### src/rtl/ram_arbiter_2p.sv
// Two-requester round-robin arbiter in front of a single-port RAM with a two-cycle read latency.
// Drives the RAM ports and routes each returned read word back to the requester that issued it.
module ram_arbiter_2p #(
   parameter int DATA_WIDTH = 32,
   parameter int ADDR_WIDTH = 7
) (
   input  logic                  clk,
   input  logic                  rst_n,
   input  logic                  req0,
   input  logic                  we0,
   input  logic [ADDR_WIDTH-1:0] addr0,
   input  logic [DATA_WIDTH-1:0] wdata0,
   output logic                  gnt0,
   output logic                  rvalid0,
   input  logic                  req1,
   input  logic                  we1,
   input  logic [ADDR_WIDTH-1:0] addr1,
   input  logic [DATA_WIDTH-1:0] wdata1,
   output logic                  gnt1,
   output logic                  rvalid1,
   output logic [DATA_WIDTH-1:0] rdata,
   output logic                  ram_we,
   output logic [ADDR_WIDTH-1:0] ram_addr,
   output logic [DATA_WIDTH-1:0] ram_d,
   input  logic [DATA_WIDTH-1:0] ram_q
);

   logic                  prio;
   logic                  s1_valid, s1_id;
   logic                  s2_valid, s2_id;
   logic [ADDR_WIDTH-1:0] addr_q;
   logic [DATA_WIDTH-1:0] d_q;

   logic                  accept;
   logic                  win_id;
   logic                  win_we;
   logic [ADDR_WIDTH-1:0] win_addr;
   logic [DATA_WIDTH-1:0] win_wdata;

   // prio selects the winner only when both requesters contend
   always_comb begin
      gnt0 = 1'b0;
      gnt1 = 1'b0;
      if (rst_n) begin
         if (req0 && (!req1 || !prio)) gnt0 = 1'b1;
         else if (req1)                gnt1 = 1'b1;
      end
   end

   always_comb begin
      accept    = gnt0 | gnt1;
      win_id    = gnt1;
      win_we    = gnt1 ? we1    : we0;
      win_addr  = gnt1 ? addr1  : addr0;
      win_wdata = gnt1 ? wdata1 : wdata0;
   end

   // Address and data hold their last granted values while idle
   always_comb begin
      ram_we   = accept & win_we;
      ram_addr = accept ? win_addr  : addr_q;
      ram_d    = accept ? win_wdata : d_q;
   end

   always_ff @(posedge clk) begin
      if (!rst_n) begin
         prio     <= 1'b0;
         addr_q   <= '0;
         d_q      <= '0;
         s1_valid <= 1'b0;
         s1_id    <= 1'b0;
         s2_valid <= 1'b0;
         s2_id    <= 1'b0;
      end else begin
         if (accept) begin
            prio   <= gnt0;
            addr_q <= win_addr;
            d_q    <= win_wdata;
         end
         s1_valid <= accept & ~win_we;
         s1_id    <= win_id;
         s2_valid <= s1_valid;
         s2_id    <= s1_id;
      end
   end

   assign rvalid0 = s2_valid & ~s2_id;
   assign rvalid1 = s2_valid &  s2_id;
   assign rdata   = ram_q;

endmodule

### config.mk
export PLATFORM = asap7
export DESIGN_NAME = ram_arbiter_2p
export DESIGN_NICKNAME = d
export VERILOG_FILES = /design/src/rtl/ram_arbiter_2p.sv
export SDC_FILE = /design/constraint.sdc
export NUM_CORES = 1
export LEC_CHECK = 0
export ABC_CLOCK_PERIOD_IN_PS = 145
export BUFFER_PORTS_ARGS = -buffer_cell BUFx4_ASAP7_75t_R
export CORE_ASPECT_RATIO = 1.2
export CORE_MARGIN = 1.5
export CORE_UTILIZATION = 42
export CORNER = BC
export CTS_BUF_LIST = BUFx16f_ASAP7_75t_R
export CTS_CLUSTER_DIAMETER = 10
export CTS_CLUSTER_SIZE = 10
export DETAILED_ROUTE_END_ITERATION = 8
export GPL_TIMING_DRIVEN = 0
export HOLD_SLACK_MARGIN = 2.0
export PLACE_DENSITY = 0.83
export SLEW_MARGIN = 20
export SYNTH_ARGS = -nofsm -noshare
export SYNTH_HDL_FRONTEND = slang
export SYNTH_SLANG_ARGS = --single-unit
### constraint.sdc
# times in ps, capacitances in fF
create_clock -name clk -period 145 [get_ports clk]
set_input_delay 29 -clock clk [delete_from_list [all_inputs] [get_ports clk]]
set_output_delay 29 -clock clk [all_outputs]
set_load 0.5 [all_outputs]
==> results.sh, run 1 <==
export IMPL_timing_reg2reg_setup_slack_ps=2
export IMPL_worst_setup_timing_slack_at_the_placement_stage_ps=-58.17
export IMPL_outcome="finished, violations left"
export IMPL_floorplan_die_area_sq_um=169.7
export IMPL_worst_path_largest_cell_delay_ps=47
export IMPL_cts_sinks=44
export IMPL_syn_num_nets=478
export IMPL_layout_worst_path_cycle_share_pct=140.6
export IMPL_crit_reg2reg_launch="prio$_SDFFE_PN0P_"
export IMPL_kind_of_path_behind_the_tightest_hold_check="input port to flip-flop"
export IMPL_post_drt_wl_per_cell_microns=2.006
export IMPL_failed_checks="negative setup slack"
export IMPL_worstPathBufferInverterCount=2
export IMPL_antenna_cells_inserted=0
export IMPL_crit_path_end_kind="primary output"
export IMPL_timing_hold_worst_path_depth=3
export IMPL_post_route_util_pct=67.03
export IMPL_final_hold_viol_count=0
export IMPL_pin_count_of_the_biggest_net_entering_global_routing=14
export IMPL_post_dp_hpwl_mm=1.004
export IMPL_ys_types=14
export IMPL_yosys_register_bits=44
export IMPL_chipWidth_microns=12.15
export IMPL_drt_total_wl_mm=1.238
export IMPL_timing_critical_path_cells="AND2x4 > BUFx6f > OA21x2 > OA21x2 > BUFx6f"
export IMPL_num_nets_final=652
export IMPL_maxcap_violations=0
export IMPL_cp_max_fo=10
export IMPL_vdd_ir_drop_worst_mv=9.648
export IMPL_clock_tree_buffer_depth=2
export IMPL_period_needed_ps=203.8
export IMPL_dpl_instance_area_sq_um=61.03
export IMPL_die_h_microns=13.97
export IMPL_fmax_mhz=4906
export IMPL_timing_final_ws_setup_ps=-58.83
export IMPL_num_fill_cells=510
export IMPL_pwr_density_cell_nw_per_um2=25010
export IMPL_critPathTopFamily="flip-flops"
export IMPL_criticalPathCategory="flip-flop to primary output"
export IMPL_post_layout_total_power_w=0.001652
export IMPL_worstMarginPinSlew_ps=43.82
export IMPL_via_count_of_the_first_global_routing_pass=3901
export IMPL_data_required_time_of_the_worst_path_ps=116
export IMPL_power_leakage_nw=44.56
export IMPL_wl_m3_microns=532
export IMPL_yosysSeqAreaShare_pct=30.44
export IMPL_finish_instance_area_sq_um=66.06
export IMPL_reg2regPathDepth=4
export IMPL_boundaryPins=192
export IMPL_worst_hold_path_endpoint="d_q[27]$_SDFF_PN0_"
export IMPL_setup_tns_final_ps=-2316
export IMPL_multiInputGateArea_sq_um=24.76
export IMPL_worst_slew_margin_relative_to_its_limit_pct=86.31
export IMPL_route_detailed_drc=0
export IMPL_placement_io_buffers=158
export IMPL_cts_root_buffer_cell="BUFx16f_ASAP7_75t_R"
export IMPL_drv_slew=0
export IMPL_initial_utilization_pct=42.77
export IMPL_grt_overflow_total=0
export IMPL_topRoutingLayerUsed="M5"
export IMPL_grt_use_total_pct=8.562
export IMPL_timing_rr_end="d_q[1]$_SDFF_PN0_"
export IMPL_detail_route_antenna_nets=0
export IMPL_placement_rows=40
export IMPL_register_area_sq_um=12.83
export IMPL_grt_setup_unrepaired="true"
export IMPL_syn_avg_cell_area_sq_um=0.1164
export IMPL_synth_area_sq_um=42.15
export IMPL_yosys_warnings=1
export IMPL_first_pass_iters=4
export IMPL_holdBufCountCts=0
export IMPL_cpMaxStageDelayCell="DFFHQNx1_ASAP7_75t_R"
export IMPL_drive_gt1_share_pct=75.23
export IMPL_tritoncts_buffers=5
export IMPL_insertion_delay_to_the_later_sink_of_the_worst_skew_pair_ps=32
export IMPL_dr_total_vias=3920
export IMPL_core_area_sq_um=98.56
export IMPL_finalWeightedCongestion=0.5195
export IMPL_detail_route_wirelength_m2_microns=435
export IMPL_vias_per_cell=6.353
export IMPL_dr_first_iter_drc_count=65
export IMPL_finalSetupViolations=42
export IMPL_m4RoutedLength_microns=143
export IMPL_hold_start="wdata0[27]"
export IMPL_path_clk_slew_ps=10
export IMPL_worstPathArrival_ps=175
export IMPL_syn2layout_area_growth_pct=56.73
export IMPL_h_tree_depth=2
export IMPL_grt_first_pass_wirelength_mm=1.894
export IMPL_fin_skew_ps=1.927
export IMPL_setup_worst_path_start_class="flip-flop"
export IMPL_synth_cells=362
export IMPL_tritoncts="built"
-- kinds of logic (layout without fill, tap and decap cells) --
group	count (synthesis)	count (layout)	share of synthesized area, %
AO/OA/AOI/OAI	162	162	39.29
AND/OR/NAND/NOR	90	90	18.89
buffers and inverters	66	241	11.38
flip-flops	44	44	30.44
-- flip-flops by register name (all words and copies together), names as in the netlist --
register / cells
addr_q: 7
s2_valid: 1
d_q: 32
prio: 1
s2_id: 1
s1_id: 1
s1_valid: 1
-- metrics by stage --
step	hold WS, ps	std cells
final	34.18	617
after global routing	33.13	617
after CTS	24.68	615
after detailed placement	41.59	600
after global placement	41.99	600
after floorplan	41.29	362
-- worst max-delay path by stage --
stage / startpoint / endpoint / cells after the start
after floorplan: prio$_SDFFE_PN0P_ / ram_we / 4
after global placement: rst_n / ram_we / 7
after detailed placement: rst_n / ram_we / 7
after CTS: prio$_SDFFE_PN0P_ / ram_d[4] / 6
after global routing: prio$_SDFFE_PN0P_ / ram_d[2] / 6
final: prio$_SDFFE_PN0P_ / ram_d[1] / 5
-- cell usage after synthesis (all sizes together) --
| cell type | instances | share of area (%) |
|---|---|---|
| DFFHQN | 44 | 30 |
| OA21 | 82 | 20 |
| BUF | 62 | 11 |
| NOR2 | 4 | 0.83 |
| NAND2 | 41 | 8.5 |
| INV | 4 | 0.42 |
| AND2 | 43 | 8.9 |
| OA211 | 40 | 11 |
| AO21 | 39 | 8.1 |
| AND4 | 1 | 0.24 |
| NOR3 | 1 | 0.38 |
| OAI21 | 1 | 0.28 |
-- cells in the final DEF (no fill, tap or decap) --
| cell | netlist | final |
|---|---|---|
| AND2x2_ASAP7_75t_R | 43 | 42 |
| AND2x4_ASAP7_75t_R | 0 | 1 |
| AND4x1_ASAP7_75t_R | 1 | 1 |
| AO21x1_ASAP7_75t_R | 39 | 39 |
| BUFx12f_ASAP7_75t_R | 0 | 1 |
| BUFx16f_ASAP7_75t_R | 0 | 5 |
| BUFx2_ASAP7_75t_R | 59 | 46 |
| BUFx3_ASAP7_75t_R | 2 | 14 |
| BUFx4_ASAP7_75t_R | 0 | 117 |
| BUFx4f_ASAP7_75t_R | 0 | 1 |
| BUFx6f_ASAP7_75t_R | 1 | 50 |
| DFFHQNx1_ASAP7_75t_R | 44 | 44 |
| INVx1_ASAP7_75t_R | 4 | 5 |
| INVx2_ASAP7_75t_R | 0 | 1 |
| INVx3_ASAP7_75t_R | 0 | 1 |
| NAND2x1_ASAP7_75t_R | 41 | 38 |
| NAND2x2_ASAP7_75t_R | 0 | 3 |
| NOR2x1_ASAP7_75t_R | 4 | 4 |
| NOR3x1_ASAP7_75t_R | 1 | 1 |
| OA211x2_ASAP7_75t_R | 40 | 40 |
| OA21x2_ASAP7_75t_R | 82 | 82 |
| OAI21x1_ASAP7_75t_R | 1 | 1 |
-- routing by layer --
metal | track usage (%) | vias to the layer above
M7 | 0 | -
M6 | 0 | 0
M5 | 5.396 | 0
M4 | 4.404 | 109
M3 | 16.00 | 286
M2 | 16.52 | 1953
M1 | - | 1572
-- power by group --
part	leakage, nW	switching (W)	internal [W]
registers	7.08	0.0000164	0.000504
clock network	1.73	0.000187	0.000321
logic	35.8	0.000205	0.000419
-- repair_timing --
| action | 4_1_cts | 5_1_grt |
|---|---|---|
| setup buffers | 7 | 2 |
| endpoints found under the setup margin | 52 | 48 |
| gates cloned | 0 | 1 |
| pin swaps | 21 | 10 |
| resized for setup | 100 | 1 |
-- worst register-to-register path, delay by kind of cell (launching register included) --
family	cells	stage delay (ps)
AOI/OAI and AO/OA	2	41
buffers and inverters	1	19
DFF	1	48
and+or+nand+nor	1	26
-- cell type report --
class / instances / area share [%]
plain buffers: 62 / 8.144
clock buffers: 5 / 2.428
clock inverters: 3 / 0.2648
inverters: 4 / 0.2648
multi-input cells: 252 / 37.48
flip-flops and latches: 44 / 19.42
well taps: 80 / 3.531
repair buffers: 167 / 28.47
No activity file was read; power rests on OpenSTA's default activity.
==> run 2, diff against run 1 <==
Settings changed: BUFFER_PORTS_ARGS -buffer_cell BUFx4_ASAP7_75t_R to -buffer_cell BUFx2_ASAP7_75t_R, CORE_ASPECT_RATIO 1.2 to not set.
==> results.sh, run 2 (synthesized netlist as in run 1, its figures left out) <==
export IMPL_first_pass_iters=3
export IMPL_syn2layout_area_growth_pct=42.10
export IMPL_reg2regPathDepth=6
export IMPL_layout_worst_path_cycle_share_pct=141.4
export IMPL_worstMarginPinSlew_ps=44.94
export IMPL_critPathTopFamily="flip-flops"
export IMPL_clock_tree_buffer_depth=2
export IMPL_grt_overflow_total=0
export IMPL_final_hold_viol_count=0
export IMPL_largest_register="d_q"
export IMPL_worstPathArrival_ps=176
export IMPL_layout_cells_most_common="BUFx2_ASAP7_75t_R"
export IMPL_drv_slew=0
export IMPL_outcome="finished, violations left"
export IMPL_worstPathBufferInverterCount=2
export IMPL_post_dp_hpwl_mm=1.015
export IMPL_worst_path_largest_cell_delay_ps=50
export IMPL_cpMaxStageDelayCell="DFFHQNx2_ASAP7_75t_R"
export IMPL_boundaryPins=192
export IMPL_cts_root_buffer_cell="BUFx16f_ASAP7_75t_R"
export IMPL_detail_route_antenna_nets=0
export IMPL_failed_checks="negative setup slack"
export IMPL_grt_setup_unrepaired="true"
export IMPL_worst_slew_margin_relative_to_its_limit_pct=85.95
export IMPL_post_drt_wl_per_cell_microns=2.046
export IMPL_pwr_density_cell_nw_per_um2=26060
export IMPL_criticalPathCategory="flip-flop to primary output"
export IMPL_fmax_mhz=4877
export IMPL_placement_rows=36
export IMPL_finalSetupViolations=43
export IMPL_number_of_cells_on_the_critical_path=5
export IMPL_post_layout_total_power_w=0.001561
export IMPL_dr_first_iter_drc_count=59
export IMPL_die_h_microns=13.02
export IMPL_route_detailed_drc=0
export IMPL_grt_first_pass_wirelength_mm=1.851
export IMPL_core_area_sq_um=97.10
export IMPL_fin_skew_ps=2.581
export IMPL_vdd_ir_drop_worst_mv=11.93
export IMPL_crit_path_end_kind="primary output"
export IMPL_timing_hold_worst_path_depth=3
export IMPL_cp_max_fo=10
export IMPL_timing_critical_path_mode_cell="OA21x2_ASAP7_75t_R"
export IMPL_kind_of_path_behind_the_tightest_hold_check="input port to flip-flop"
export IMPL_holdBufCountCts=0
export IMPL_pin_count_of_the_biggest_net_entering_global_routing=15
export IMPL_path_clk_slew_ps=11
export IMPL_chipWidth_microns=13.02
export IMPL_tritoncts="built"
export IMPL_timing_critical_path_cells="AND2x4 > BUFx6f > OA21x2 > OA21x2 > BUFx3"
export IMPL_period_needed_ps=205.1
export IMPL_num_nets_final=650
export IMPL_grt_use_total_pct=8.470
export IMPL_maxcap_violations=0
export IMPL_insertion_delay_to_the_later_sink_of_the_worst_skew_pair_ps=32
export IMPL_data_required_time_of_the_worst_path_ps=116
export IMPL_finish_cell_count_without_fillers=607
export IMPL_finalHoldWorstSlack_ps=23.20
export IMPL_cts_sinks=44
export IMPL_drive_gt1_share_pct=75.33
export IMPL_placement_io_buffers=158
export IMPL_largest_register_ff_count=32
export IMPL_floorplan_die_area_sq_um=169.4
export IMPL_post_route_util_pct=61.68
export IMPL_tritoncts_buffers=5
export IMPL_finalWeightedCongestion=0.5244
export IMPL_power_leakage_nw=38.10
export IMPL_post_place_cells=592
export IMPL_num_fill_cells=559
export IMPL_h_tree_depth=2
export IMPL_vias_per_cell=6.512
export IMPL_layout_cells_most_common_list="BUFx2_ASAP7_75t_R (162), OA21x2_ASAP7_75t_R (82), BUFx3_ASAP7_75t_R (54)"
export IMPL_reg_top3="d_q x32, addr_q x7"
export IMPL_initial_utilization_pct=43.41
export IMPL_drt_total_wl_mm=1.242
export IMPL_setup_worst_path_start_class="flip-flop"
export IMPL_dr_total_vias=3953
export IMPL_timing_final_ws_setup_ps=-60.05
export IMPL_antenna_cells_inserted=0
export IMPL_via_count_of_the_first_global_routing_pass=3903
## run 2: final timing paths
path	start	to	slack, ps
hold reg to reg	s1_id$_SDFF_PN0_	s2_id$_SDFF_PN0_	41
setup / recovery	prio$_SDFFE_PN0P_	ram_d[1]	-60
hold / removal	we0	s1_valid$_SDFF_PN0_	23
setup reg to reg	prio$_SDFFE_PN0P_	d_q[0]$_SDFF_PN0_	-10
## run 2: stage by stage
| step | setup WS, ps | area [sq um] | TNS, ps |
|---|---|---|---|
| finish | -60.05 | 59.89 | -2363 |
| global placement | -50.21 | 56.19 | -2819 |
| detailed placement | -51.90 | 56.19 | -2940 |
| global route | -66.06 | 59.89 | -2654 |
| floorplan | -10.93 | 42.57 | -254.0 |
| CTS | -60.59 | 58.99 | -2392 |
## run 2: final cells by class
type                    instances  area (sq um)  area share (%)
plain buffers                  62         5.409           9.031
repair buffers                165         12.85           21.45
clock buffers                   5         1.604           2.678
inverters                       4        0.1750          0.2921
clock inverters                 3        0.2187          0.3651
flip-flops and latches         44         12.85           21.45
multi-input cells             252         24.70           41.24
well taps                      72         2.100           3.505
## run 2: worst register-to-register path, delay by kind of cell (launching register included)
kind	cells	stage delay, ps
AO/OA/AOI/OAI	2	33
buffers and inverters	3	43
flip-flops	1	50
AND/OR/NAND/NOR	1	20
## run 2: where the power goes
part / switching (W) / leakage [nW] / total, W / internal, W
logic: 0.000192 / 29.2 / 0.000519 / 0.000327
clock network: 0.000197 / 1.78 / 0.000521 / 0.000324
registers: 0.0000167 / 7.12 / 0.000520 / 0.000504
## run 2: repair_timing
| item | 4_1_cts | 5_1_grt |
|---|---|---|
| setup buffers | 5 | 3 |
| gates resized for setup | 17 | 43 |
| setup endpoints to repair | 42 | 64 |
| pin swaps | 7 | 4 |
| endpoints found under the hold margin | 0 | 0 |
## run 2: routing by layer
metal	GRT usage (%)	wire [microns]	vias to the layer above
M7	0	0	-
M2	17.13	443	1946
M5	5.070	129	0
M4	3.645	130	121
M1	-	-	1568
M3	15.91	539	318
M6	0	0	0
==> run 3, diff against run 2 <==
Settings changed: CELL_PAD_IN_SITES_DETAIL_PLACEMENT set to 1, CELL_PAD_IN_SITES_GLOBAL_PLACEMENT set to 2, CORE_UTILIZATION 42 to 23, MAX_ROUTING_LAYER set to M5, PLACE_DENSITY 0.83 to 0.82, TNS_END_PERCENT set to 20.
==> results.sh, run 3 (synthesized netlist as in run 1, its figures left out) <==
export IMPL_drv_slew=0
export IMPL_timing_critical_path_from="prio$_SDFFE_PN0P_"
export IMPL_largest_register_ff_count=32
export IMPL_setup_worst_path_start_class="flip-flop"
export IMPL_layout_cells_most_common="BUFx2_ASAP7_75t_R"
export IMPL_layout_cells_most_common_list="BUFx2_ASAP7_75t_R (169), OA21x2_ASAP7_75t_R (82), BUFx3_ASAP7_75t_R (44)"
export IMPL_path_clk_slew_ps=9
export IMPL_crit_path_end_kind="primary output"
export IMPL_maxcap_violations=0
export IMPL_dpl_instance_area_sq_um=56.91
export IMPL_grt_overflow_total=0
export IMPL_num_nets_final=648
export IMPL_floorplan_die_area_sq_um=273.5
export IMPL_largest_register="d_q"
export IMPL_timing_critical_path_mode_cell="OA21x2_ASAP7_75t_R"
export IMPL_die_h_microns=16.54
export IMPL_pin_count_of_the_biggest_net_entering_global_routing=14
export IMPL_kind_of_path_behind_the_tightest_hold_check="input port to flip-flop"
export IMPL_timing_hold_worst_path_depth=3
export IMPL_final_hold_viol_count=0
export IMPL_worstSetupEndpoint="ram_we"
export IMPL_setup_tns_final_ps=-2266
export IMPL_reg_top3="d_q x32, addr_q x7"
export IMPL_via_count_of_the_first_global_routing_pass=4084
export IMPL_insertion_delay_to_the_later_sink_of_the_worst_skew_pair_ps=31
export IMPL_drt_total_wl_mm=1.443
export IMPL_h_tree_depth=2
export IMPL_worstMarginPinSlew_ps=45.66
export IMPL_boundaryPins=192
export IMPL_pwr_density_cell_nw_per_um2=25750
export IMPL_layout_worst_path_cycle_share_pct=139.7
export IMPL_drive_gt1_share_pct=75.42
export IMPL_route_detailed_drc=0
export IMPL_finalWeightedCongestion=0.5652
export IMPL_vdd_ir_drop_worst_mv=6.691
export IMPL_grt_first_pass_wirelength_mm=2.177
export IMPL_post_drt_wl_per_cell_microns=2.287
export IMPL_timing_reg2reg_setup_slack_ps=4
export IMPL_chipWidth_microns=16.54
export IMPL_dr_total_vias=3946
export IMPL_worst_path_largest_cell_delay_ps=49
export IMPL_first_pass_iters=3
export IMPL_antenna_cells_inserted=0
export IMPL_initial_utilization_pct=23.60
export IMPL_worst_slew_margin_relative_to_its_limit_pct=85.73
export IMPL_vias_per_cell=6.254
export IMPL_crit_reg2reg_launch="prio$_SDFFE_PN0P_"
export IMPL_tritoncts_buffers=5
export IMPL_syn2layout_area_growth_pct=43.38
export IMPL_finish_instance_area_sq_um=60.43
export IMPL_clock_tree_buffer_depth=2
export IMPL_period_needed_ps=202.5
export IMPL_post_dp_hpwl_mm=1.171
export IMPL_placement_rows=49
export IMPL_placement_io_buffers=158
export IMPL_data_required_time_of_the_worst_path_ps=116
export IMPL_cts_sinks=44
export IMPL_detail_route_antenna_nets=0
export IMPL_criticalPathCategory="flip-flop to primary output"
export IMPL_cpMaxStageDelayCell="DFFHQNx2_ASAP7_75t_R"
export IMPL_worstPathArrival_ps=174
export IMPL_cts_root_buffer_cell="BUFx16f_ASAP7_75t_R"
export IMPL_dr_first_iter_drc_count=58
export IMPL_failed_checks="negative setup slack"
export IMPL_holdBufCountCts=0
export IMPL_power_leakage_nw=37.85
export IMPL_reg2regPathDepth=5
export IMPL_fin_skew_ps=1.240
export IMPL_tritoncts="built"
export IMPL_grt_setup_unrepaired="true"
export IMPL_timing_critical_path_cells="AND2x4 > BUFx6f > OA21x2 > OA21x2 > BUFx3"
export IMPL_grt_use_total_pct=8.138
export IMPL_finalSetupViolations=42
export IMPL_outcome="finished, violations left"
export IMPL_timing_final_ws_setup_ps=-57.51
export IMPL_timing_rr_end="d_q[4]$_SDFF_PN0_"
export IMPL_fmax_mhz=4938
export IMPL_core_area_sq_um=178.6
export IMPL_cp_max_fo=10
[run 3: cell types whose count changed in the layout (fill, tap and decap cells not counted)]
cell	before	now
INVx3_ASAP7_75t_R	0	1
NAND2x2_ASAP7_75t_R	2	3
BUFx4f_ASAP7_75t_R	0	1
INVx5_ASAP7_75t_R	1	0
BUFx2_ASAP7_75t_R	162	169
BUFx3_ASAP7_75t_R	54	44
NAND2x1_ASAP7_75t_R	39	38
[run 3: power by group]
part / switching, W / leakage (nW) / internal (W)
Sequential: 0.0000166 / 7.12 / 0.000504
Combinational: 0.000196 / 29.0 / 0.000322
Clock: 0.000196 / 1.74 / 0.000322
Total: 0.000408 / 37.9 / 0.00115
[run 3: cell type report]
class / count / area (sq um)
fill: 1108 / 118.2
multi-input combinational: 252 / 24.76
sequential: 44 / 12.85
timing repair buffer: 163 / 12.58
buffer: 62 / 5.424
tap: 98 / 2.858
clock buffer: 5 / 1.604
clock inverter: 3 / 0.1895
inverter: 4 / 0.1750
[run 3: worst min path at each step]
| stage | startpoint | end | slack [ps] |
|---|---|---|---|
| after floorplan | s1_id$_SDFF_PN0_ | s2_id$_SDFF_PN0_ | 41 |
| after global placement | s1_valid$_SDFF_PN0_ | s2_valid$_SDFF_PN0_ | 42 |
| after detailed placement | s1_id$_SDFF_PN0_ | s2_id$_SDFF_PN0_ | 42 |
| after CTS | we0 | s1_valid$_SDFF_PN0_ | 19 |
| after global routing | we0 | s1_valid$_SDFF_PN0_ | 21 |
| final | we0 | s1_valid$_SDFF_PN0_ | 22 |
[run 3: what timing repair did]
item,CTS,global route
pin swaps,8,10
gates resized for setup,36,22
setup buffers,5,0
endpoints found under the setup margin,76,53
[run 3: stage by stage]
| step | hold WS [ps] | worst slack [ps] | total power (W) | cells | utilization, % |
|---|---|---|---|---|---|
| floorplan | 41.29 | -10.93 | 0.0008547 | 362 | - |
| global placement | 42.13 | -56.24 | 0.001017 | 618 | 31.86 |
| detailed placement | 41.86 | -58.59 | 0.001021 | 618 | 31.86 |
| CTS | 19.44 | -62.34 | 0.001565 | 631 | 33.59 |
| global route | 20.77 | -64.16 | 0.001612 | 631 | 33.84 |
| finish | 21.70 | -57.51 | 0.001556 | 631 | 33.84 |
[run 3: worst max-delay path: cells and delay by family, from the launching register on]
| family | cells | cell delay [ps] |
|---|---|---|
| and+or+nand+nor | 1 | 24 |
| DFF | 1 | 49 |
| buffers and inverters | 2 | 30 |
| AOI/OAI and AO/OA | 2 | 37 |
[run 3: per-layer routing]
metal  global-route usage (%)  vias to the layer above  wire, microns
M1                          -                     1564              -
M2                      13.53                     1995            587
M3                      10.98                      267            594
M4                      2.858                      120            129
M5                      3.620                        0            131
M6                          -                        0              0
M7                          -                        -              0
